This run uses the ASAP7 PDK with modified .lib files. The gates' delay, capacitance and power values were changed, so the results differ from those of the original ASAP7. The other PDK files (.lef, .gds, wire RC) are unchanged.

===== src/rtl/snake_game_sequencer_pkg.sv =====
// Shared definitions for the snake game sequencer.
//   - game_state_t : game-status encoding driven onto game_status
//   - BORDER_*     : legal apple area, one cell inside the playfield border
//   - WIN_SCORE    : score that ends the game with a win
//   - TICK_W       : width of the step-period arithmetic
//   - lfsr_next    : one step of the 16-bit Fibonacci LFSR (taps 16,14,13,11)
package snake_game_sequencer_pkg;

  typedef enum logic [1:0] {
    ST_IDLE  = 2'd0,
    ST_PLAY  = 2'd1,
    ST_PAUSE = 2'd2,
    ST_OVER  = 2'd3
  } game_state_t;

  localparam int BORDER_X_MIN = 1;
  localparam int BORDER_X_MAX = 78;
  localparam int BORDER_Y_MIN = 1;
  localparam int BORDER_Y_MAX = 58;

  localparam logic [2:0] WIN_SCORE = 3'd7;

  localparam int TICK_W = 27;

  // Taps 16,14,13,11 map to bits 15,13,12,10; shift left, feedback into bit 0.
  function automatic logic [15:0] lfsr_next(input logic [15:0] s);
    return {s[14:0], s[15] ^ s[13] ^ s[12] ^ s[10]};
  endfunction

endpackage


===== src/rtl/snake_game_sequencer_apple_lfsr.sv =====
// apple_lfsr: free-running LFSR plus range folding for apple candidates.
// Ports:
//   clk, rst      : clock, asynchronous active-high reset
//   advance       : latch a new candidate this cycle (apple_req)
//   apple_x_pos   : X_MIN + (lfsr[6:0]  mod X range), held while advance=0
//   apple_y_pos   : Y_MIN + (lfsr[13:8] mod Y range), held while advance=0
module apple_lfsr
  import snake_game_sequencer_pkg::*;
#(
  parameter int          X_MIN     = BORDER_X_MIN,
  parameter int          X_MAX     = BORDER_X_MAX,
  parameter int          Y_MIN     = BORDER_Y_MIN,
  parameter int          Y_MAX     = BORDER_Y_MAX,
  parameter logic [15:0] LFSR_SEED = 16'hACE1
) (
  input  logic       clk,
  input  logic       rst,
  input  logic       advance,
  output logic [6:0] apple_x_pos,
  output logic [5:0] apple_y_pos
);

  localparam logic [6:0] X_RANGE = 7'(X_MAX - X_MIN + 1);
  localparam logic [5:0] Y_RANGE = 6'(Y_MAX - Y_MIN + 1);

  logic [15:0] lfsr;
  logic [6:0]  x_raw;
  logic [5:0]  y_raw;
  logic [6:0]  x_fold;
  logic [5:0]  y_fold;

  assign x_raw = lfsr[6:0];
  assign y_raw = lfsr[13:8];

  // The raw fields are less than twice the range, so one conditional
  // subtract is a complete modulo.
  assign x_fold = (x_raw >= X_RANGE) ? x_raw - X_RANGE : x_raw;
  assign y_fold = (y_raw >= Y_RANGE) ? y_raw - Y_RANGE : y_raw;

  always_ff @(posedge clk or posedge rst) begin
    if (rst) begin
      lfsr        <= LFSR_SEED;
      apple_x_pos <= 7'(X_MIN + 20);
      apple_y_pos <= 6'(Y_MIN + 10);
    end else begin
      lfsr <= lfsr_next(lfsr);
      if (advance) begin
        apple_x_pos <= x_fold + 7'(X_MIN);
        apple_y_pos <= y_fold + 6'(Y_MIN);
      end
    end
  end

endmodule


===== src/rtl/snake_game_sequencer.sv =====
// snake_game_sequencer: game scheduler for the snake datapath.
// Owns the IDLE/PLAY/PAUSE/OVER state machine, the step tick, the restart
// strobe and the apple-candidate generator.
// Optional feature: define SPEED_RAMP_EN to shorten the step period with
// score (floor TICK_MIN); otherwise the period is the constant TICK_DIV.
// Ports:
//   clk, rst              : 100 MHz clock, asynchronous active-high reset
//   start_bt, pause_bt    : raw asynchronous buttons (synchronised here)
//   is_crash, is_suicide  : head on border / own body, level
//   score[2:0]            : current score
//   apple_req             : controller wants a new apple candidate
//   game_status[1:0]      : 0=IDLE 1=PLAY 2=PAUSE 3=OVER (state register)
//   move_tick             : one-cycle step enable, only in PLAY
//   snake_rst_n           : active-low datapath restart
//   apple_x_pos, apple_y_pos : apple candidate
//   win                   : set in OVER when the game ended by score
// Handshake: apple_req is a level request; every cycle it is high a new
// candidate appears on the apple outputs the next cycle, and the outputs
// hold while it is low. There is no separate acknowledge.
module snake_game_sequencer
  import snake_game_sequencer_pkg::*;
#(
  parameter int          TICK_DIV    = 100_000_000,
  parameter int          TICK_MIN    = 25_000_000,
  parameter int          TICK_STEP   = 10_000_000,
  parameter int          X_MIN       = BORDER_X_MIN,
  parameter int          X_MAX       = BORDER_X_MAX,
  parameter int          Y_MIN       = BORDER_Y_MIN,
  parameter int          Y_MAX       = BORDER_Y_MAX,
  parameter int          RESTART_CYC = 16,
  parameter logic [15:0] LFSR_SEED   = 16'hACE1
) (
  input  logic       clk,
  input  logic       rst,
  input  logic       start_bt,
  input  logic       pause_bt,
  input  logic       is_crash,
  input  logic       is_suicide,
  input  logic [2:0] score,
  input  logic       apple_req,
  output logic [1:0] game_status,
  output logic       move_tick,
  output logic       snake_rst_n,
  output logic [6:0] apple_x_pos,
  output logic [5:0] apple_y_pos,
  output logic       win
);

  localparam int RC_W = $clog2(RESTART_CYC + 1);

  game_state_t       state;
  logic              start_s1, start_s2, start_d;
  logic              pause_s1, pause_s2, pause_d;
  logic              start_p, pause_p;
  logic [TICK_W-1:0] tick_cnt;
  logic [TICK_W-1:0] period_cur;
  logic [RC_W-1:0]   rst_cnt;
  logic              armed;  // first tick of this game has been issued

  assign start_p     = start_s2 & ~start_d;
  assign pause_p     = pause_s2 & ~pause_d;
  assign snake_rst_n = (rst_cnt == '0);
  assign game_status = state;

`ifdef SPEED_RAMP_EN
  logic [TICK_W-1:0] step_total;
  logic [TICK_W-1:0] period_next;
  logic [TICK_W-1:0] period_r;

  assign step_total  = TICK_W'(score) * TICK_W'(TICK_STEP);
  assign period_next = (step_total >= TICK_W'(TICK_DIV - TICK_MIN)) ?
                       TICK_W'(TICK_MIN) : TICK_W'(TICK_DIV) - step_total;
  assign period_cur  = period_r;
`else
  assign period_cur  = TICK_W'(TICK_DIV);
`endif

  always_ff @(posedge clk or posedge rst) begin
    if (rst) begin
      state     <= ST_IDLE;
      move_tick <= 1'b0;
      win       <= 1'b0;
      tick_cnt  <= '0;
      rst_cnt   <= RC_W'(RESTART_CYC);
      armed     <= 1'b0;
      start_s1  <= 1'b0;
      start_s2  <= 1'b0;
      start_d   <= 1'b0;
      pause_s1  <= 1'b0;
      pause_s2  <= 1'b0;
      pause_d   <= 1'b0;
`ifdef SPEED_RAMP_EN
      period_r  <= TICK_W'(TICK_DIV);
`endif
    end else begin
      start_s1  <= start_bt;
      start_s2  <= start_s1;
      start_d   <= start_s2;
      pause_s1  <= pause_bt;
      pause_s2  <= pause_s1;
      pause_d   <= pause_s2;
      move_tick <= 1'b0;

      if (rst_cnt != '0) rst_cnt <= rst_cnt - 1'b1;

      case (state)
        ST_IDLE: begin
          // Starting while the datapath is still in restart is ignored.
          if (start_p && snake_rst_n) begin
            state    <= ST_PLAY;
            tick_cnt <= '0;
            armed    <= 1'b0;
`ifdef SPEED_RAMP_EN
            period_r <= period_next;
`endif
          end
        end
        ST_PLAY: begin
          if (move_tick) armed <= 1'b1;
          // Crash inputs are stale until the first step of the game.
          if ((is_crash || is_suicide) && armed) begin
            state <= ST_OVER;
            win   <= 1'b0;
          end else if (score == WIN_SCORE) begin
            state <= ST_OVER;
            win   <= 1'b1;
          end else if (pause_p) begin
            state <= ST_PAUSE;
          end else if (tick_cnt == period_cur - 1'b1) begin
            move_tick <= 1'b1;
            tick_cnt  <= '0;
`ifdef SPEED_RAMP_EN
            period_r  <= period_next;
`endif
          end else begin
            tick_cnt <= tick_cnt + 1'b1;
          end
        end
        ST_PAUSE: begin
          if (start_p) begin
            state   <= ST_IDLE;
            rst_cnt <= RC_W'(RESTART_CYC);
            win     <= 1'b0;
          end else if (pause_p) begin
            state <= ST_PLAY;
          end
        end
        ST_OVER: begin
          if (start_p) begin
            state   <= ST_IDLE;
            rst_cnt <= RC_W'(RESTART_CYC);
            win     <= 1'b0;
          end
        end
        default: state <= ST_IDLE;
      endcase
    end
  end

  apple_lfsr #(
    .X_MIN     (X_MIN),
    .X_MAX     (X_MAX),
    .Y_MIN     (Y_MIN),
    .Y_MAX     (Y_MAX),
    .LFSR_SEED (LFSR_SEED)
  ) u_apple_lfsr (
    .clk         (clk),
    .rst         (rst),
    .advance     (apple_req),
    .apple_x_pos (apple_x_pos),
    .apple_y_pos (apple_y_pos)
  );

endmodule


===== config.mk =====
export PLATFORM = asap7
export DESIGN_NAME = snake_game_sequencer
export DESIGN_NICKNAME = d
export VERILOG_FILES = /design/src/rtl/snake_game_sequencer_pkg.sv /design/src/rtl/snake_game_sequencer_apple_lfsr.sv /design/src/rtl/snake_game_sequencer.sv
export SDC_FILE = /design/constraint.sdc
export NUM_CORES = 1
export LEC_CHECK = 0
export BUFFER_PORTS_ARGS = -buffer_cell BUFx4_ASAP7_75t_R
export CORE_UTILIZATION = 40
export CORNER = WC
export DETAILED_ROUTE_END_ITERATION = 7
export GPL_ROUTABILITY_DRIVEN = 0
export HOLD_SLACK_MARGIN = 10.0
export PLACE_DENSITY = 0.6
export SLEW_MARGIN = 15
export SYNTH_ARGS = -nofsm -noshare
export SYNTH_HDL_FRONTEND = slang
export SYNTH_SLANG_ARGS = --single-unit
export WC_NLDM_LIB_FILES = /design/modified/asap7sc7p5t_AO_RVT_SS_nldm_211120.lib /design/modified/asap7sc7p5t_INVBUF_RVT_SS_nldm_220122.lib /design/modified/asap7sc7p5t_OA_RVT_SS_nldm_211120.lib /design/modified/asap7sc7p5t_SIMPLE_RVT_SS_nldm_211120.lib /design/modified/asap7sc7p5t_SEQ_RVT_SS_nldm_220123.lib

===== constraint.sdc =====
# times in ps, capacitances in fF
create_clock -name clk -period 923 [get_ports clk]
set_input_delay 184.6 -clock clk [delete_from_list [all_inputs] [get_ports clk]]
set_output_delay 184.6 -clock clk [all_outputs]
set_load 2 [all_outputs]

===== asap7_excerpts/config.mk =====
# Excerpt of asap7/config.mk
# A value set with ?= is a default, which the design's own settings replace.
export DONT_USE_CELLS          = *x1p*_ASAP7* *xp*_ASAP7*
export DONT_USE_CELLS          += SDF* ICG*
export MIN_ROUTING_LAYER       ?= M2
export MIN_CLK_ROUTING_LAYER   ?= M4
export MAX_ROUTING_LAYER       ?= M7

===== asap7_excerpts/tech.lef =====
# Excerpt of asap7/lef/asap7_tech_1x_201209.lef
LAYER M2
  TYPE ROUTING ;
  DIRECTION HORIZONTAL ;
  WIDTH 0.018 ;
  PITCH 0.045 0.036 ;
END M2
LAYER M3
  TYPE ROUTING ;
  DIRECTION VERTICAL ;
  PITCH 0.036 ;
  WIDTH 0.018 ;
END M3
LAYER M4
  TYPE ROUTING ;
  DIRECTION HORIZONTAL ;
  PITCH 0.048 ;
  WIDTH 0.024 ;
END M4
LAYER M5
  TYPE ROUTING ;
  DIRECTION VERTICAL ;
  PITCH 0.048 ;
  WIDTH 0.024 ;
END M5
LAYER M6
  TYPE ROUTING ;
  DIRECTION HORIZONTAL ;
  PITCH 0.064 ;
  WIDTH 0.032 ;
END M6
LAYER M7
  TYPE ROUTING ;
  DIRECTION VERTICAL ;
  PITCH 0.064 ;
  WIDTH 0.032 ;
  TYPE ROUTING ;
  DIRECTION VERTICAL ;
END M7
# Excerpt of asap7/lef/asap7sc7p5t_28_R_1x_220121a.lef
SITE asap7sc7p5t
  CLASS CORE ;
  SIZE 0.054 BY 0.270 ;
END asap7sc7p5t

===== asap7_excerpts/setRC.tcl =====
# Excerpt of asap7/setRC.tcl
# Resistance in kohm and capacitance in fF, per um of wire. Final timing uses extracted values instead.
set_layer_rc -layer M2 -resistance 4.62311E-02 -capacitance 1.84542E-01
set_layer_rc -layer M3 -resistance 3.63251E-02 -capacitance 1.53955E-01
set_layer_rc -layer M4 -resistance 2.03083E-02 -capacitance 1.89434E-01
set_layer_rc -layer M5 -resistance 1.93005E-02 -capacitance 1.71593E-01
set_layer_rc -layer M6 -resistance 1.18619E-02 -capacitance 1.76146E-01
set_layer_rc -layer M7 -resistance 1.25311E-02 -capacitance 1.47030E-01
set_wire_rc -signal -resistance 3.23151E-02 -capacitance 1.73323E-01
set_wire_rc -clock -resistance 5.13971E-02 -capacitance 1.44549E-01

===== asap7_excerpts/modified/cells.lib =====
/* Modified .lib (not the original ASAP7 values) */
/* Excerpt of the modified library that the flow read. It holds, for a selection of cell families,
   the type with the most instances after synthesis of the first run. Some cells of the worst setup
   path after synthesis of the first run are included. Delay tables are given for some arcs of that
   path, cut to the rows and columns near its slews and loads. Where several tables fit an arc's
   edges, the slowest sets its delay; tables that set no delay on this path are left out. The other
   tables are samples, cut to their first index points. All files have the units and conditions of
   the first. Other cells, attributes and tables are omitted. */
/* /design/modified/asap7sc7p5t_AO_RVT_SS_nldm_211120.lib (modified) */
library (asap7sc7p5t_AO_RVT_SS_nldm_211120) {
  delay_model : table_lookup;
  capacitive_load_unit (1,ff);
  leakage_power_unit : "1pW";
  time_unit : "1ps";
  voltage_unit : "1V";
  nom_voltage : 0.63;
  lu_table_template (delay_template_7x7_x1) {
    variable_1 : input_net_transition;
    variable_2 : total_output_net_capacitance;
  }
  cell (AO21x1_ASAP7_75t_R) {
    area : 0.08748;
    leakage_power () {
      value : 909.475;
    }
    pin (Y) {
      direction : output;
      function : "(A1 * A2) + (B)";
      timing () {
        related_pin : "A1";
        timing_sense : positive_unate;
        timing_type : combinational;
        cell_rise (delay_template_7x7_x1) {
          index_1 ("5, 10");
          index_2 ("0.72, 1.44");
          values ( \
            "29.9271, 36.2954", \
            "31.4586, 37.8306" \
          );
        }
      }
    }
    pin (A1) {
      direction : input;
      capacitance : 0.684293;
    }
    pin (A2) {
      direction : input;
      capacitance : 0.702575;
    }
    pin (B) {
      direction : input;
      capacitance : 0.703758;
    }
  }
}
/* /design/modified/asap7sc7p5t_INVBUF_RVT_SS_nldm_220122.lib (modified) */
library (asap7sc7p5t_INVBUF_RVT_SS_nldm_211120) {
  lu_table_template (delay_template_7x7_x1) {
    variable_1 : input_net_transition;
    variable_2 : total_output_net_capacitance;
  }
  power_lut_template (power_template_7x7_x1) {
    variable_1 : input_transition_time;
    variable_2 : total_output_net_capacitance;
  }
  cell (BUFx2_ASAP7_75t_R) {
    area : 0.0729;
    leakage_power () {
      value : 1659.59;
    }
    pin (Y) {
      direction : output;
      function : "A";
    }
    pin (A) {
      direction : input;
      capacitance : 0.47611;
    }
  }
  cell (BUFx6f_ASAP7_75t_R) {
    area : 0.1458;
    pin (Y) {
      direction : output;
      function : "A";
      timing () {
        related_pin : "A";
        timing_sense : positive_unate;
        timing_type : combinational;
        cell_fall (delay_template_7x7_x1) {
          index_1 ("10, 20, 40");
          index_2 ("5.76, 11.52, 23.04");
          values ( \
            "36.3767, 43.468, 56.1741", \
            "40.8845, 48.0544, 60.7483", \
            "49.6522, 56.7845, 69.4331" \
          );
        }
      }
    }
    pin (A) {
      direction : input;
      capacitance : 1.05209;
    }
  }
  cell (INVx1_ASAP7_75t_R) {
    area : 0.04374;
    leakage_power () {
      value : 523.297;
    }
    pin (Y) {
      direction : output;
      function : "!A";
      timing () {
        related_pin : "A";
        timing_sense : negative_unate;
        timing_type : combinational;
        cell_rise (delay_template_7x7_x1) {
          index_1 ("5, 10, 20");
          index_2 ("0.72, 1.44");
          values ( \
            "13.4136, 19.7415", \
            "15.8024, 22.1739", \
            "20.5335, 27.0389" \
          );
        }
      }
      internal_power () {
        related_pin : "A";
        rise_power (power_template_7x7_x1) {
          index_1 ("5, 10, 20");
          index_2 ("0.72, 1.44");
          values ( \
            "0.132312, 0.134355", \
            "0.12853, 0.131441", \
            "0.124196, 0.126209" \
          );
        }
      }
    }
    pin (A) {
      direction : input;
      capacitance : 0.769759;
    }
  }
}
/* /design/modified/asap7sc7p5t_OA_RVT_SS_nldm_211120.lib (modified) */
library (asap7sc7p5t_OA_RVT_SS_nldm_211120) {
  lu_table_template (delay_template_7x7_x1) {
    variable_1 : input_net_transition;
    variable_2 : total_output_net_capacitance;
  }
  power_lut_template (power_template_7x7_x1) {
    variable_1 : input_transition_time;
    variable_2 : total_output_net_capacitance;
  }
  cell (OAI21x1_ASAP7_75t_R) {
    area : 0.11664;
    leakage_power () {
      value : 992.789;
    }
    pin (Y) {
      direction : output;
      function : "(!A1 * !A2) + (!B)";
      timing () {
        related_pin : "A1";
        timing_sense : negative_unate;
        timing_type : combinational;
        cell_rise (delay_template_7x7_x1) {
          index_1 ("5, 10, 20");
          index_2 ("0.72, 1.44, 2.88");
          values ( \
            "21.6103, 28.2973, 41.4659", \
            "23.6277, 30.283, 43.5462", \
            "27.9542, 34.6262, 47.9137" \
          );
        }
      }
      internal_power () {
        related_pin : "B";
        when : "(!A1 * A2)";
        rise_power (power_template_7x7_x1) {
          index_1 ("5, 10");
          index_2 ("0.72, 1.44, 2.88");
          values ( \
            "0.275932, 0.279384, 0.282414", \
            "0.271027, 0.274472, 0.279357" \
          );
        }
      }
    }
    pin (A1) {
      direction : input;
      capacitance : 1.15163;
    }
    pin (A2) {
      direction : input;
      capacitance : 0.979291;
    }
    pin (B) {
      direction : input;
      capacitance : 1.30767;
    }
  }
}
/* /design/modified/asap7sc7p5t_SIMPLE_RVT_SS_nldm_211120.lib (modified) */
library (asap7sc7p5t_SIMPLE_RVT_SS_nldm_211120) {
  lu_table_template (delay_template_7x7_x1) {
    variable_1 : input_net_transition;
    variable_2 : total_output_net_capacitance;
  }
  cell (AND2x2_ASAP7_75t_R) {
    area : 0.08748;
    pin (Y) {
      direction : output;
      function : "(A * B)";
      timing () {
        related_pin : "B";
        timing_sense : positive_unate;
        timing_type : combinational;
        cell_rise (delay_template_7x7_x1) {
          index_1 ("20, 40");
          index_2 ("1.44, 2.88, 5.76");
          values ( \
            "50.2795, 58.9492, 74.2723", \
            "59.9064, 68.5408, 83.8302" \
          );
        }
      }
    }
    pin (A) {
      direction : input;
      capacitance : 0.474346;
    }
    pin (B) {
      direction : input;
      capacitance : 0.519811;
    }
  }
  cell (AND3x1_ASAP7_75t_R) {
    area : 0.08748;
    leakage_power () {
      value : 1387.18;
    }
    pin (Y) {
      direction : output;
      function : "(A * B * C)";
    }
    pin (A) {
      direction : input;
      capacitance : 0.581588;
    }
    pin (B) {
      direction : input;
      capacitance : 0.541801;
    }
    pin (C) {
      direction : input;
      capacitance : 0.540964;
    }
  }
  cell (MAJx2_ASAP7_75t_R) {
    area : 0.13122;
    leakage_power () {
      value : 2017.99;
    }
    pin (Y) {
      direction : output;
      function : "(A * B) + (A * C) + (B * C)";
      timing () {
        related_pin : "A";
        timing_sense : positive_unate;
        timing_type : combinational;
        cell_rise (delay_template_7x7_x1) {
          index_1 ("5, 10, 20");
          index_2 ("1.44, 2.88");
          values ( \
            "45.3453, 53.7673", \
            "47.5266, 55.9252", \
            "52.0985, 60.4786" \
          );
        }
      }
    }
    pin (A) {
      direction : input;
      capacitance : 0.544762;
    }
    pin (B) {
      direction : input;
      capacitance : 1.02531;
    }
    pin (C) {
      direction : input;
      capacitance : 0.864969;
    }
  }
  cell (NAND2x1_ASAP7_75t_R) {
    area : 0.08748;
    leakage_power () {
      value : 805.721;
    }
    pin (Y) {
      direction : output;
      function : "(!A) + (!B)";
      timing () {
        related_pin : "A";
        timing_sense : negative_unate;
        timing_type : combinational;
        cell_rise (delay_template_7x7_x1) {
          index_1 ("5, 10, 20");
          index_2 ("0.72, 1.44");
          values ( \
            "12.5298, 16.5029", \
            "13.9062, 17.9133", \
            "16.8674, 20.8503" \
          );
        }
      }
    }
    pin (A) {
      direction : input;
      capacitance : 1.09138;
    }
    pin (B) {
      direction : input;
      capacitance : 1.09084;
    }
  }
  cell (NOR2x1_ASAP7_75t_R) {
    area : 0.08748;
    leakage_power () {
      value : 676.265;
    }
    pin (Y) {
      direction : output;
      function : "(!A * !B)";
      timing () {
        related_pin : "A";
        timing_sense : negative_unate;
        timing_type : combinational;
        cell_rise (delay_template_7x7_x1) {
          index_1 ("5, 10");
          index_2 ("0.72, 1.44, 2.88");
          values ( \
            "19.5226, 26.0327, 38.9109", \
            "21.8075, 28.366, 41.2971" \
          );
        }
      }
    }
    pin (A) {
      direction : input;
      capacitance : 1.25047;
    }
    pin (B) {
      direction : input;
      capacitance : 1.27102;
    }
  }
  cell (OR3x1_ASAP7_75t_R) {
    area : 0.08748;
    leakage_power () {
      value : 733.061;
    }
    pin (Y) {
      direction : output;
      function : "(A) + (B) + (C)";
      timing () {
        related_pin : "B";
        timing_sense : positive_unate;
        timing_type : combinational;
        cell_fall (delay_template_7x7_x1) {
          index_1 ("40, 80");
          index_2 ("0.72, 1.44, 2.88, 5.76");
          values ( \
            "78.9554, 87.7001, 101.904, 126.433", \
            "90.8034, 99.8995, 114.612, 139.343" \
          );
        }
      }
      timing () {
        related_pin : "C";
        timing_sense : positive_unate;
        timing_type : combinational;
        cell_fall (delay_template_7x7_x1) {
          index_1 ("40, 80, 160");
          index_2 ("1.44, 2.88");
          values ( \
            "87.6519, 101.868", \
            "97.3149, 111.877", \
            "110.725, 126.032" \
          );
        }
      }
    }
    pin (A) {
      direction : input;
      capacitance : 0.752375;
    }
    pin (B) {
      direction : input;
      capacitance : 0.699937;
    }
    pin (C) {
      direction : input;
      capacitance : 0.700651;
    }
  }
  cell (OR5x1_ASAP7_75t_R) {
    area : 0.11664;
    pin (Y) {
      direction : output;
      function : "(A) + (B) + (C) + (D) + (E)";
      timing () {
        related_pin : "D";
        timing_sense : positive_unate;
        timing_type : combinational;
        cell_fall (delay_template_7x7_x1) {
          index_1 ("80, 160");
          index_2 ("1.44, 2.88, 5.76");
          values ( \
            "140.098, 157.711, 186.239", \
            "152.384, 170.893, 200.158" \
          );
        }
      }
    }
    pin (A) {
      direction : input;
      capacitance : 0.661789;
    }
    pin (B) {
      direction : input;
      capacitance : 0.595592;
    }
    pin (C) {
      direction : input;
      capacitance : 0.593476;
    }
    pin (D) {
      direction : input;
      capacitance : 0.595229;
    }
    pin (E) {
      direction : input;
      capacitance : 0.646188;
    }
  }
  cell (TIEHIx1_ASAP7_75t_R) {
    area : 0.04374;
    leakage_power () {
      value : 0.58683;
    }
    pin (H) {
      direction : output;
      function : "1";
    }
  }
  cell (XOR2x2_ASAP7_75t_R) {
    area : 0.16038;
    leakage_power () {
      value : 1547.02;
    }
    pin (Y) {
      direction : output;
      function : "(A * !B) + (!A * B)";
      timing () {
        related_pin : "B";
        timing_sense : negative_unate;
        timing_type : combinational;
        when : "A";
        cell_rise (delay_template_7x7_x1) {
          index_1 ("20, 40, 80");
          index_2 ("1.44, 2.88");
          values ( \
            "75.1413, 83.5775", \
            "84.506, 92.9189", \
            "98.4716, 106.863" \
          );
        }
      }
    }
    pin (A) {
      direction : input;
      capacitance : 0.79642;
    }
    pin (B) {
      direction : input;
      capacitance : 0.847087;
    }
  }
}
/* /design/modified/asap7sc7p5t_SEQ_RVT_SS_nldm_220123.lib (modified) */
library (asap7sc7p5t_SEQ_RVT_SS_nldm_220123) {
  lu_table_template (delay_template_7x7) {
    variable_1 : input_net_transition;
    variable_2 : total_output_net_capacitance;
  }
  power_lut_template (passive_power_template_7x1) {
    variable_1 : input_transition_time;
  }
  cell (DFFASRHQNx1_ASAP7_75t_R) {
    area : 0.37908;
    leakage_power () {
      value : 3523.86;
    }
    pin (QN) {
      direction : output;
      function : "IQN";
      timing () {
        related_pin : "CLK";
        timing_sense : non_unate;
        timing_type : rising_edge;
        cell_fall (delay_template_7x7) {
          index_1 ("5, 10, 20");
          index_2 ("1.44, 2.88, 5.76, 11.52");
          values ( \
            "100.462, 116.361, 139.377, 175.963", \
            "102.538, 118.44, 141.44, 178.067", \
            "106.657, 122.565, 145.575, 182.179" \
          );
        }
      }
    }
    pin (CLK) {
      direction : input;
      capacitance : 0.47738;
      internal_power () {
        when : "(!D * !RESETN * !SETN * !QN)";
        rise_power (passive_power_template_7x1) {
          index_1 ("5, 10");
          values ( \
            "0.362978, 0.36029" \
          );
        }
      }
    }
    pin (D) {
      direction : input;
      capacitance : 0.580592;
    }
    pin (RESETN) {
      direction : input;
      capacitance : 0.774428;
    }
    pin (SETN) {
      direction : input;
      capacitance : 1.12905;
    }
    ff (IQN,IQNN) {
      clear : "!SETN";
      clocked_on : "CLK";
      next_state : "!D";
      preset : "!RESETN";
    }
  }
}

The following results are with the modified .lib, not the original.
== The excerpt's cells in the synthesized netlist of the first run ==
{| class="wikitable"
|+ Instances and area
! library cell !! number !! total area (um^2)
|-
| DFFASRHQNx1 || 72 || 27.294
|-
| INVx1 || 44 || 1.925
|-
| OR3x1 || 22 || 1.925
|-
| AND3x1 || 20 || 1.750
|-
| OAI21x1 || 18 || 2.100
|-
| AND2x2 || 18 || 1.575
|-
| NAND2x1 || 18 || 1.575
|-
| AO21x1 || 15 || 1.312
|-
| XOR2x2 || 10 || 1.604
|-
| NOR2x1 || 9 || 0.787
|-
| BUFx2 || 8 || 0.583
|-
| OR5x1 || 3 || 0.350
|-
| BUFx6f || 1 || 0.146
|-
| MAJx2 || 1 || 0.131
|-
| TIEHIx1 || 1 || 0.044
|-
| other types (14) || 76 || 8.602
|-
| all cells || 336 || 51.701
|}

== Cell delays on the worst setup path before layout of the first run ==
Ideal clock, no wire load.

* Path type: reg2reg
* Clock arrival at the launching flip-flop: 0.0 ps

{| class="wikitable"
|+ Arcs
! library cell !! pins !! transitions !! input transition (ps) !! fanout !! output load (fF) !! cell delay (ps)
|-
| DFFASRHQNx1 || CLK->QN || rise->fall || 0.0 || 4 || 4.25 || 125.2
|-
| OR5x1 || D->Y || fall->fall || 81.6 || 4 || 3.38 || 162.9
|-
| OR3x1 || C->Y || fall->fall || 85.4 || 3 || 2.04 || 104.3
|-
| OR3x1 || B->Y || fall->fall || 53.6 || 4 || 2.92 || 106.5
|-
| OR3x1 || B->Y || fall->fall || 65.4 || 1 || 1.05 || 90.6
|-
| BUFx6f || A->Y || fall->fall || 37.3 || 10 || 7.73 || 50.9
|-
| XOR2x2 || B->Y || fall->rise || 26.3 || 1 || 0.52 || 72.7
|-
| AND2x2 || B->Y || rise->rise || 21.0 || 1 || 0.58 || 45.6
|}

* Data arrival time: 758.8 ps
* Required time: 882.3 ps
* Slack: 123.5 ps

The following results are with the modified .lib, not the original.
==> results of run 1 <==
registers in the layout (all words and copies together) (netlist names), 2 cells and up:
register	flops
tick_cnt	27
u_apple_lfsr.lfsr	16
u_apple_lfsr.apple_x_pos	7
u_apple_lfsr.apple_y_pos	6
rst_cnt	5
game_status	2
synth_stat cells, drive strengths merged, types with 3 or more instances:
library cell	count
NOR2	9
OR5	3
OAI21	18
OA211	12
NAND2	18
OR3	22
XOR2	10
AOI21	10
INV	44
DFFASRHQN	72
XNOR2	8
AND2	18
AND4	3
OR2	11
OR4	10
AO21	15
AND3	21
OA21	11
BUF	12
how the worst max path moves through the flow:
stage,from,endpoint
2_1_floorplan,rst,rst_cnt[4]$_DFF_PP1_
3_3_place_gp,tick_cnt[4]$_DFFE_PP0P_,tick_cnt[20]$_DFFE_PP0P_
3_5_place_dp,tick_cnt[4]$_DFFE_PP0P_,tick_cnt[20]$_DFFE_PP0P_
4_1_cts,tick_cnt[4]$_DFFE_PP0P_,tick_cnt[20]$_DFFE_PP0P_
5_1_grt,tick_cnt[4]$_DFFE_PP0P_,tick_cnt[20]$_DFFE_PP0P_
6_report,tick_cnt[4]$_DFFE_PP0P_,tick_cnt[20]$_DFFE_PP0P_
metrics by stage:
step                hold slack, ps  instances  total power [µW]
floorplan                     83.7        407               158
global placement              85.1        511               169
detailed placement            84.2        511               169
CTS                           67.9        527               254
global route                  59.6        527               260
finish                        71.0        527               253
per-layer routing:
| metal | part of all wire | GRT usage | wire length [µm] | up-vias |
|---|---|---|---|---|
| M1 | - | - | - | 1265 |
| M2 | 0.41 | 0.146 | 354 | 1969 |
| M3 | 0.50 | 0.122 | 432 | 128 |
| M4 | 0.058 | 0.0187 | 50 | 31 |
| M5 | 0.033 | 0.0275 | 29 | 0 |
| M6 | 0 | 0 | 0 | 0 |
| M7 | 0 | 0 | 0 | - |
cell type report:
type                            count  area (µm²)  area share
Inverter                           44        1.97      0.0318
Clock inverter                      3       0.248     0.00400
Clock buffer                       13        1.97      0.0318
Multi-Input combinational cell    207        21.4       0.347
Tie cell                           72        3.15      0.0509
Timing Repair Buffer               34        3.43      0.0554
Tap cell                           82        2.39      0.0386
Sequential cell                    72        27.3       0.441
critical path: stages (launching register included):
cell and delay [ps]:
DFFASRHQNx1 139, OR5x1 158, OR3x1 107, OR3x1 109
OR3x1 163, XOR2x2 115, AND2x2 49
cell families after synthesis:
group,after synthesis,synth area share
flops,72,0.528
fa+ha+maj,1,0.00254
simple gates,118,0.208
xor+xnor,18,0.0558
compound gates,70,0.149
other cells,1,0.000846
buf+inv,56,0.0564
power by group through the flow:
stage / logic, µW / registers, µW / clock network [µW]
after floorplan: 51.9 / 106 / 0
after global placement: 60.0 / 109 / 0
after detailed placement: 60.4 / 109 / 0
after CTS: 60.4 / 106 / 87.5
after global routing: 62.8 / 107 / 90.1
final: 60.2 / 106 / 86.5
==> qor.yml, run 1 <==
placed_design:
  place_area_um2: 59.7
  dp.final_hpwl_um: 627
  dp_slack_ps: 55.2
  io_buffers: 27
cts:
  cts_setup_buffers: 0
  clk_pin_slew_worst_paths_ps: 51
  tritoncts: "built"
  numCtsBuffers: 9
  cts-root-buf: "BUFx4"
  holdBufCountCts: 0
  cts_max_path_buffers: 2
  clkLatencyLatePin_ps: 123
  htreeDepth: 3
  cts_resized: 0
  cts_sinks: 72
yosys:
  async_flop_share: 1.00
  yosysUniqueCellTypes: 29
  syn-instance-count: 336
  syn_area_um2: 51.7
  synth.yosys.warnings: 1
  ys.flop_type: "DFFASRHQNx1"
  yosysTopAreaCellShare: 0.528
  syn_avg_cell_area_um2: 0.154
  synth_area_leaders: "DFFASRHQNx1, OAI21x1, INVx1, OR3x1, AND3x1"
  synth_top_area_cell: "DFFASRHQNx1"
  yosysSeqAreaShare: 0.528
  ys_seq_elements: 72
worst_hold_path:
  worstHoldStart: "start_bt"
  worst_hold_path.num_cells: 1
  hold-path-endpoint: "start_s1$_DFF_PP0_"
  hold_class: "input pin to flip-flop"
sta:
  rsz0062_at_grt: "false"
  fmax_mhz: 1140
  setup_viol: 0
  finalCriticalPeriod_ps: 874
  finalClockSkew_ps: 8.72
  hold_viol: 0
  setup_tns_ps: 0
  maxSlewViolCount: 0
  worst_pin_slew_ps: 226
  fin_ws_ps: 49.0
  fin_crit_sh: 0.947
  slew_headroom: 0.295
worst_setup_path:
  startpoint_type: "flip-flop"
  critical_path_peak_fanout: 10
  endpoint_kind: "flip-flop"
  arrival_ps: 964
  cp_data_required_time_ps: 1013
  reg2reg_from: "tick_cnt[4]$_DFFE_PP0P_"
  criticalPathCategory: "flip-flop to flip-flop"
  r2r_end: "tick_cnt[20]$_DFFE_PP0P_"
  r2r_slack_ps: 49
  worst_r2r_path_depth: 6
finish:
  final_layout_size_suffix_gt1_frac: 0.276
  layout_common_cells: "DFFASRHQNx1, TIEHIx1, INVx1"
  layout.nets: 450
  stdcell_area_um2: 61.9
  area_delta_synth_final_pct: 19.7
  fin_util: 0.493
  antennaDiodeCount: 0
  n_fill_cell: 661
detailed_routing:
  drtAntennaViolNets: 0
  drc: 0
  routed_wl_um: 866
  drtIter0Drc: 77
  vias: 3393
  drt_pre_antenna_iters: 3
  wire_per_inst_um: 1.64
  viasPerCell: 6.44
power:
  p_leak_uw: 0.462
  ir_drop_mv: 1.63
  power.switching_uw: 64.0
  combPwrFrac: 0.238
  p_per_area_mw_per_mm2: 4090
  switching_share: 0.253
  p_int_uw: 188
  power.share.clock: 0.342
  p_seq_frac: 0.420
die:
  num_io_pins: 28
  row_count: 41
  dieArea_um2: 179
  die_x_um: 13.4
  initial_utilization: 0.412
  die_h_um: 13.4
  core_area_um2: 126
grt:
  grt_remaining_overflow: 0
  grt_pass1_wl_mm: 1.46
  grt_util_all_layers: 0.0635
  grt_max_degree: 38
  grt_pass1_vias: 3152
run_status:
  status: "finished, final reports clean"
job:
  cap_violations: 0
Power figures use the tool's default switching activity.
==> inputs of run 2 (changes only) <==
--- a/config.mk
+++ b/config.mk
@@ -8,6 +8,7 @@
 export BUFFER_PORTS_ARGS = -buffer_cell BUFx4_ASAP7_75t_R
 export CORE_UTILIZATION = 40
 export CORNER = WC
+export CTS_BUF_LIST = BUFx4_ASAP7_75t_R BUFx8_ASAP7_75t_R BUFx16f_ASAP7_75t_R
 export DETAILED_ROUTE_END_ITERATION = 7
 export GPL_ROUTABILITY_DRIVEN = 0
 export HOLD_SLACK_MARGIN = 10.0
The following results are with the modified .lib, not the original.
==> run 2 against run 1 <==
Critical path depth is the same. Utilization is 0.19 points higher. Clock-buffer cell count unchanged. First-iteration DRC count stayed put. Largest power group unchanged.
==> qor.yml, run 2 (synthesis results as in run 1) <==
worst_setup_path:
  criticalPathCategory: "flip-flop to flip-flop"
  endpoint_kind: "flip-flop"
  r2r_end: "tick_cnt[20]$_DFFE_PP0P_"
  r2r_slack_ps: 49
  crit_start: "tick_cnt[4]$_DFFE_PP0P_"
  worst_r2r_path_depth: 6
  reg2reg_from: "tick_cnt[4]$_DFFE_PP0P_"
  critical_path_peak_fanout: 10
  cp_data_required_time_ps: 1013
  arrival_ps: 965
  startpoint_type: "flip-flop"
detailed_routing:
  drc: 0
  routed_wl_um: 866
  drt_pre_antenna_iters: 3
  wire_per_inst_um: 1.64
  drtIter0Drc: 77
  viasPerCell: 6.44
  drtAntennaViolNets: 0
  vias: 3393
grt:
  grt_remaining_overflow: 0
  grt_util_all_layers: 0.0635
  gr-usage-m4: 0.0187
  globalRoutem3Util: 0.122
  grt-busiest-layer: "M2"
  grt_pass1_vias: 3152
  grtUsagem2: 0.146
  grt_pass1_wl_mm: 1.46
  grt_max_degree: 38
cts:
  htreeDepth: 3
  cts-root-buf: "BUFx4"
  cts_max_path_buffers: 2
  cts_resized: 0
  cts_setup_buffers: 0
  tritoncts: "built"
  numCtsBuffers: 9
  clkLatencyLatePin_ps: 123
  cts_sinks: 72
  clk_pin_slew_worst_paths_ps: 51
  holdBufCountCts: 0
die:
  core_area_um2: 126
  row_count: 41
  num_io_pins: 28
  die_x_um: 13.4
  initial_utilization: 0.412
  die_h_um: 13.4
  dieArea_um2: 179
power:
  ir_drop_mv: 1.85
  p_per_area_mw_per_mm2: 4230
  p_leak_uw: 0.467
sta:
  worst_pin_slew_ps: 226
  fin_crit_sh: 0.947
  hold_viol: 0
  fmax_mhz: 1140
  setup_viol: 0
  fin_ws_ps: 48.6
  slew_headroom: 0.295
  rsz0062_at_grt: "false"
  maxSlewViolCount: 0
  finalClockSkew_ps: 8.75
  setup_tns_ps: 0
  finalCriticalPeriod_ps: 874
run_status:
  status: "finished, final reports clean"
placed_design:
  dp_slack_ps: 55.2
  io_buffers: 27
  dp.final_hpwl_um: 627
worst_hold_path:
  worstHoldStart: "start_bt"
  worst_hold_path.num_cells: 1
  hold-path-endpoint: "start_s1$_DFF_PP0_"
  hold_class: "input pin to flip-flop"
finish:
  layout_common_cells: "DFFASRHQNx1, TIEHIx1, INVx1"
  n_fill_cell: 661
  largest_reg_flops: 27
  final_layout_size_suffix_gt1_frac: 0.276
  largestRegisters: "tick_cnt (27), u_apple_lfsr.lfsr (16), u_apple_lfsr.apple_x_pos (7)"
  layout.nets: 450
  area_delta_synth_final_pct: 20.2
  antennaDiodeCount: 0
  top_register: "tick_cnt"
job:
  cap_violations: 0
-- run 2: changes by cell type in the layout (fill, tap and decap cells not counted) --
cell,before,now
BUFx16f,0,4
BUFx12f,4,0
-- run 2: where the power goes --
| part | leakage (µW) | internal (µW) | total, µW | switching, µW |
|---|---|---|---|---|
| clock | 0.0408 | 66.7 | 96.4 | 29.7 |
| combinational | 0.299 | 34.0 | 60.2 | 26.0 |
| sequential | 0.127 | 97.7 | 106 | 8.40 |
-- run 2: worst max path at each step --
stage / cells past startpoint / endpoint / slack, ps
after global placement: 6 / tick_cnt[20]$_DFFE_PP0P_ / 66
after CTS: 6 / tick_cnt[20]$_DFFE_PP0P_ / 47
after floorplan: 1 / rst_cnt[4]$_DFF_PP1_ / 5
after global routing: 6 / tick_cnt[20]$_DFFE_PP0P_ / 26
final: 6 / tick_cnt[20]$_DFFE_PP0P_ / 49
after detailed placement: 6 / tick_cnt[20]$_DFFE_PP0P_ / 55
-- run 2: metal layers --
| metal | share of wire | vias up | wire length, µm |
|---|---|---|---|
| M7 | 0 | - | 0 |
| M6 | 0 | 0 | 0 |
| M5 | 0.033 | 0 | 29 |
| M4 | 0.058 | 31 | 50 |
| M3 | 0.50 | 128 | 432 |
| M2 | 0.41 | 1969 | 354 |
| M1 | - | 1265 | - |
-- run 2: critical path, cell delays in order (launching register included) --
cell and delay [ps]:
DFFASRHQNx1 139, OR5x1 158, OR3x1 107, OR3x1 109, OR3x1 163, XOR2x2 115
AND2x2 49
-- run 2: cell type report --
type | instances | area, µm² | area share
tie cells | 72 | 3.15 | 0.0507
inverters | 44 | 1.97 | 0.0317
multi-input cells | 207 | 21.4 | 0.345
clock inverters | 3 | 0.248 | 0.00399
repair buffers | 34 | 3.43 | 0.0552
well taps | 82 | 2.39 | 0.0385
flip-flops and latches | 72 | 27.3 | 0.439
clock buffers | 13 | 2.20 | 0.0354
-- run 2: metrics by stage --
stage                     cell area [µm²]  hold slack, ps  cells  total power, µW  utilization
after CTS                            62.1            67.9    527              264        0.495
after global routing                 62.1            59.6    527              270        0.495
after global placement               59.7            85.1    511              169        0.475
after floorplan                      54.8            83.7    407              158            -
after detailed placement             59.7            84.2    511              169        0.475
final                                62.1            70.8    527              263        0.495
==> inputs of run 3 (changes only) <==
--- a/config.mk
+++ b/config.mk
@@ -11,9 +11,9 @@
 export CTS_BUF_LIST = BUFx4_ASAP7_75t_R BUFx8_ASAP7_75t_R BUFx16f_ASAP7_75t_R
 export DETAILED_ROUTE_END_ITERATION = 7
 export GPL_ROUTABILITY_DRIVEN = 0
+export GPL_TIMING_DRIVEN = 0
 export HOLD_SLACK_MARGIN = 10.0
 export PLACE_DENSITY = 0.6
-export SLEW_MARGIN = 15
 export SYNTH_ARGS = -nofsm -noshare
 export SYNTH_HDL_FRONTEND = slang
 export SYNTH_SLANG_ARGS = --single-unit
The following results are with the modified .lib, not the original.
==> run 3 against run 2 <==
Worst setup slack better by 33 ps. Sequential share of layout area down 0.42 points. Utilization up 0.48 points. Combinational power up 8.6%. Routed wire length down 2.7%. Global-route usage down 0.17 points. Clock skew down 0.71 ps. Worst hold slack better by 5.8 ps. Sequential cell count unchanged. Critical path type unchanged. Largest power group unchanged. Highest routed layer unchanged.
==> qor.yml, run 3 (synthesis results as in run 1) <==
run_status:
  status: "finished, final reports clean"
grt:
  grt_pass1_wl_mm: 1.41
  grt_remaining_overflow: 0
  grt_max_degree: 27
  grt_pass1_vias: 3051
  grt_util_all_layers: 0.0618
sta:
  fin_crit_sh: 0.911
  setup_viol: 0
  worst_pin_slew_ps: 194
  maxSlewViolCount: 0
  finalCriticalPeriod_ps: 841
  setup_tns_ps: 0
  slew_headroom: 0.394
  fmax_mhz: 1190
  hold_viol: 0
  rsz0062_at_grt: "false"
  finalClockSkew_ps: 8.03
die:
  initial_utilization: 0.412
  die_h_um: 13.4
  core_area_um2: 126
  row_count: 41
  dieArea_um2: 179
  num_io_pins: 28
  die_x_um: 13.4
finish:
  largestRegisters: "tick_cnt (27), u_apple_lfsr.lfsr (16), u_apple_lfsr.apple_x_pos (7)"
  final_layout_size_suffix_gt1_frac: 0.287
  largest_reg_flops: 27
  layout_common_cells: "DFFASRHQNx1, TIEHIx1, INVx1"
  area_delta_synth_final_pct: 21.3
  antennaDiodeCount: 0
  top_register: "tick_cnt"
  stdcell_count: 535
  layout.nets: 458
cts:
  numCtsBuffers: 9
  cts_resized: 0
  cts_sinks: 72
  holdBufCountCts: 0
  cts-root-buf: "BUFx4"
  cts_setup_buffers: 0
  htreeDepth: 3
  clk_pin_slew_worst_paths_ps: 46
  tritoncts: "built"
  cts_max_path_buffers: 2
  clkLatencyLatePin_ps: 121
detailed_routing:
  wl_m3_um: 399
  wl_m4_um: 48
  drc: 0
  viasPerCell: 6.28
  drt_pre_antenna_iters: 3
  routed_wl_um: 843
  drtAntennaViolNets: 0
  drtIter0Drc: 97
  vias: 3358
  wirelength_m2_um: 362
  wire_per_inst_um: 1.58
power:
  p_leak_uw: 0.476
  p_per_area_mw_per_mm2: 3870
  ir_drop_mv: 1.59
worst_setup_path:
  arrival_ps: 932
  criticalPathCategory: "flip-flop to flip-flop"
  startpoint_type: "flip-flop"
  cp_cell_sequence: "OR5x1 -> OR3x1 -> OR3x1 -> OR3x1 -> BUFx6f -> XOR2x2 -> AND2x2"
  r2r_slack_ps: 82
  endpoint_kind: "flip-flop"
  cp_slowest_cell: "OR5x1"
  crit_start: "tick_cnt[6]$_DFFE_PP0P_"
  slowest_delay_ps: 170
  cp_data_required_time_ps: 1014
  crit_buf_inv: 1
  critical_path.top_delay_family: "simple AND/OR/NAND/NOR gates"
  critical_path_peak_fanout: 10
  path_common_cell: "OR3x1"
  reg2reg_from: "tick_cnt[6]$_DFFE_PP0P_"
worst_hold_path:
  worstHoldStart: "start_bt"
  hold_class: "input pin to flip-flop"
placed_design:
  dpl.cell_count: 519
  dp.final_hpwl_um: 633
  io_buffers: 27
job:
  cap_violations: 0
==> run 3: cell types whose count changed in the layout (fill, tap and decap cells not counted), sizes merged <==
cell and delta:
BUF +6, INV +2
==> run 3: cell type report <==
type,instances,area [µm²]
fillers,673,62.8
flip-flops and latches,72,27.3
multi-input cells,207,21.4
repair buffers,30,3.63
tie cells,72,3.15
well taps,82,2.39
inverters,44,1.97
clock buffers,11,1.56
plain buffers,12,0.991
clock inverters,5,0.292
==> run 3: final timing paths <==
| check | to | cells past startpoint |
|---|---|---|
| min reg2reg | start_s2$_DFF_PP0_ | 1 |
| min in group asynchronous | u_apple_lfsr.lfsr[4]$_DFF_PP0_ | 2 |
| max reg2reg | tick_cnt[20]$_DFFE_PP0P_ | 7 |
| min | start_s1$_DFF_PP0_ | 1 |
| max | tick_cnt[20]$_DFFE_PP0P_ | 7 |
| max in group asynchronous | u_apple_lfsr.lfsr[0]$_DFF_PP1_ | 4 |
==> run 3: per-layer routing <==
metal  global-route usage  part of all wire  vias to the layer above
M7                      0                 0                        -
M2                  0.145              0.43                     1906
M1                      -                 -                     1281
M3                  0.115              0.47                      138
M4                 0.0178             0.057                       33
M6                      0                 0                        0
M5                 0.0286             0.038                        0
==> run 3: metrics by stage <==
step	util	setup WS [ps]	cell area (µm²)	hold slack, ps	total power [µW]
2_1_floorplan	-	5.30	54.8	83.7	158
3_3_place_gp	0.478	-229	60.0	84.9	171
3_5_place_dp	0.485	52.3	60.9	84.5	173
4_1_cts	0.500	81.6	62.7	71.8	245
5_1_grt	0.500	62.5	62.7	63.6	250
6_report	0.500	81.8	62.7	76.6	243
==> run 3: power breakdown <==
part	internal (µW)	total, µW	switching (µW)
clock network	46.3	73.5	27.2
logic	36.8	65.4	28.3
registers	97.6	104	6.22
total	181	243	61.7
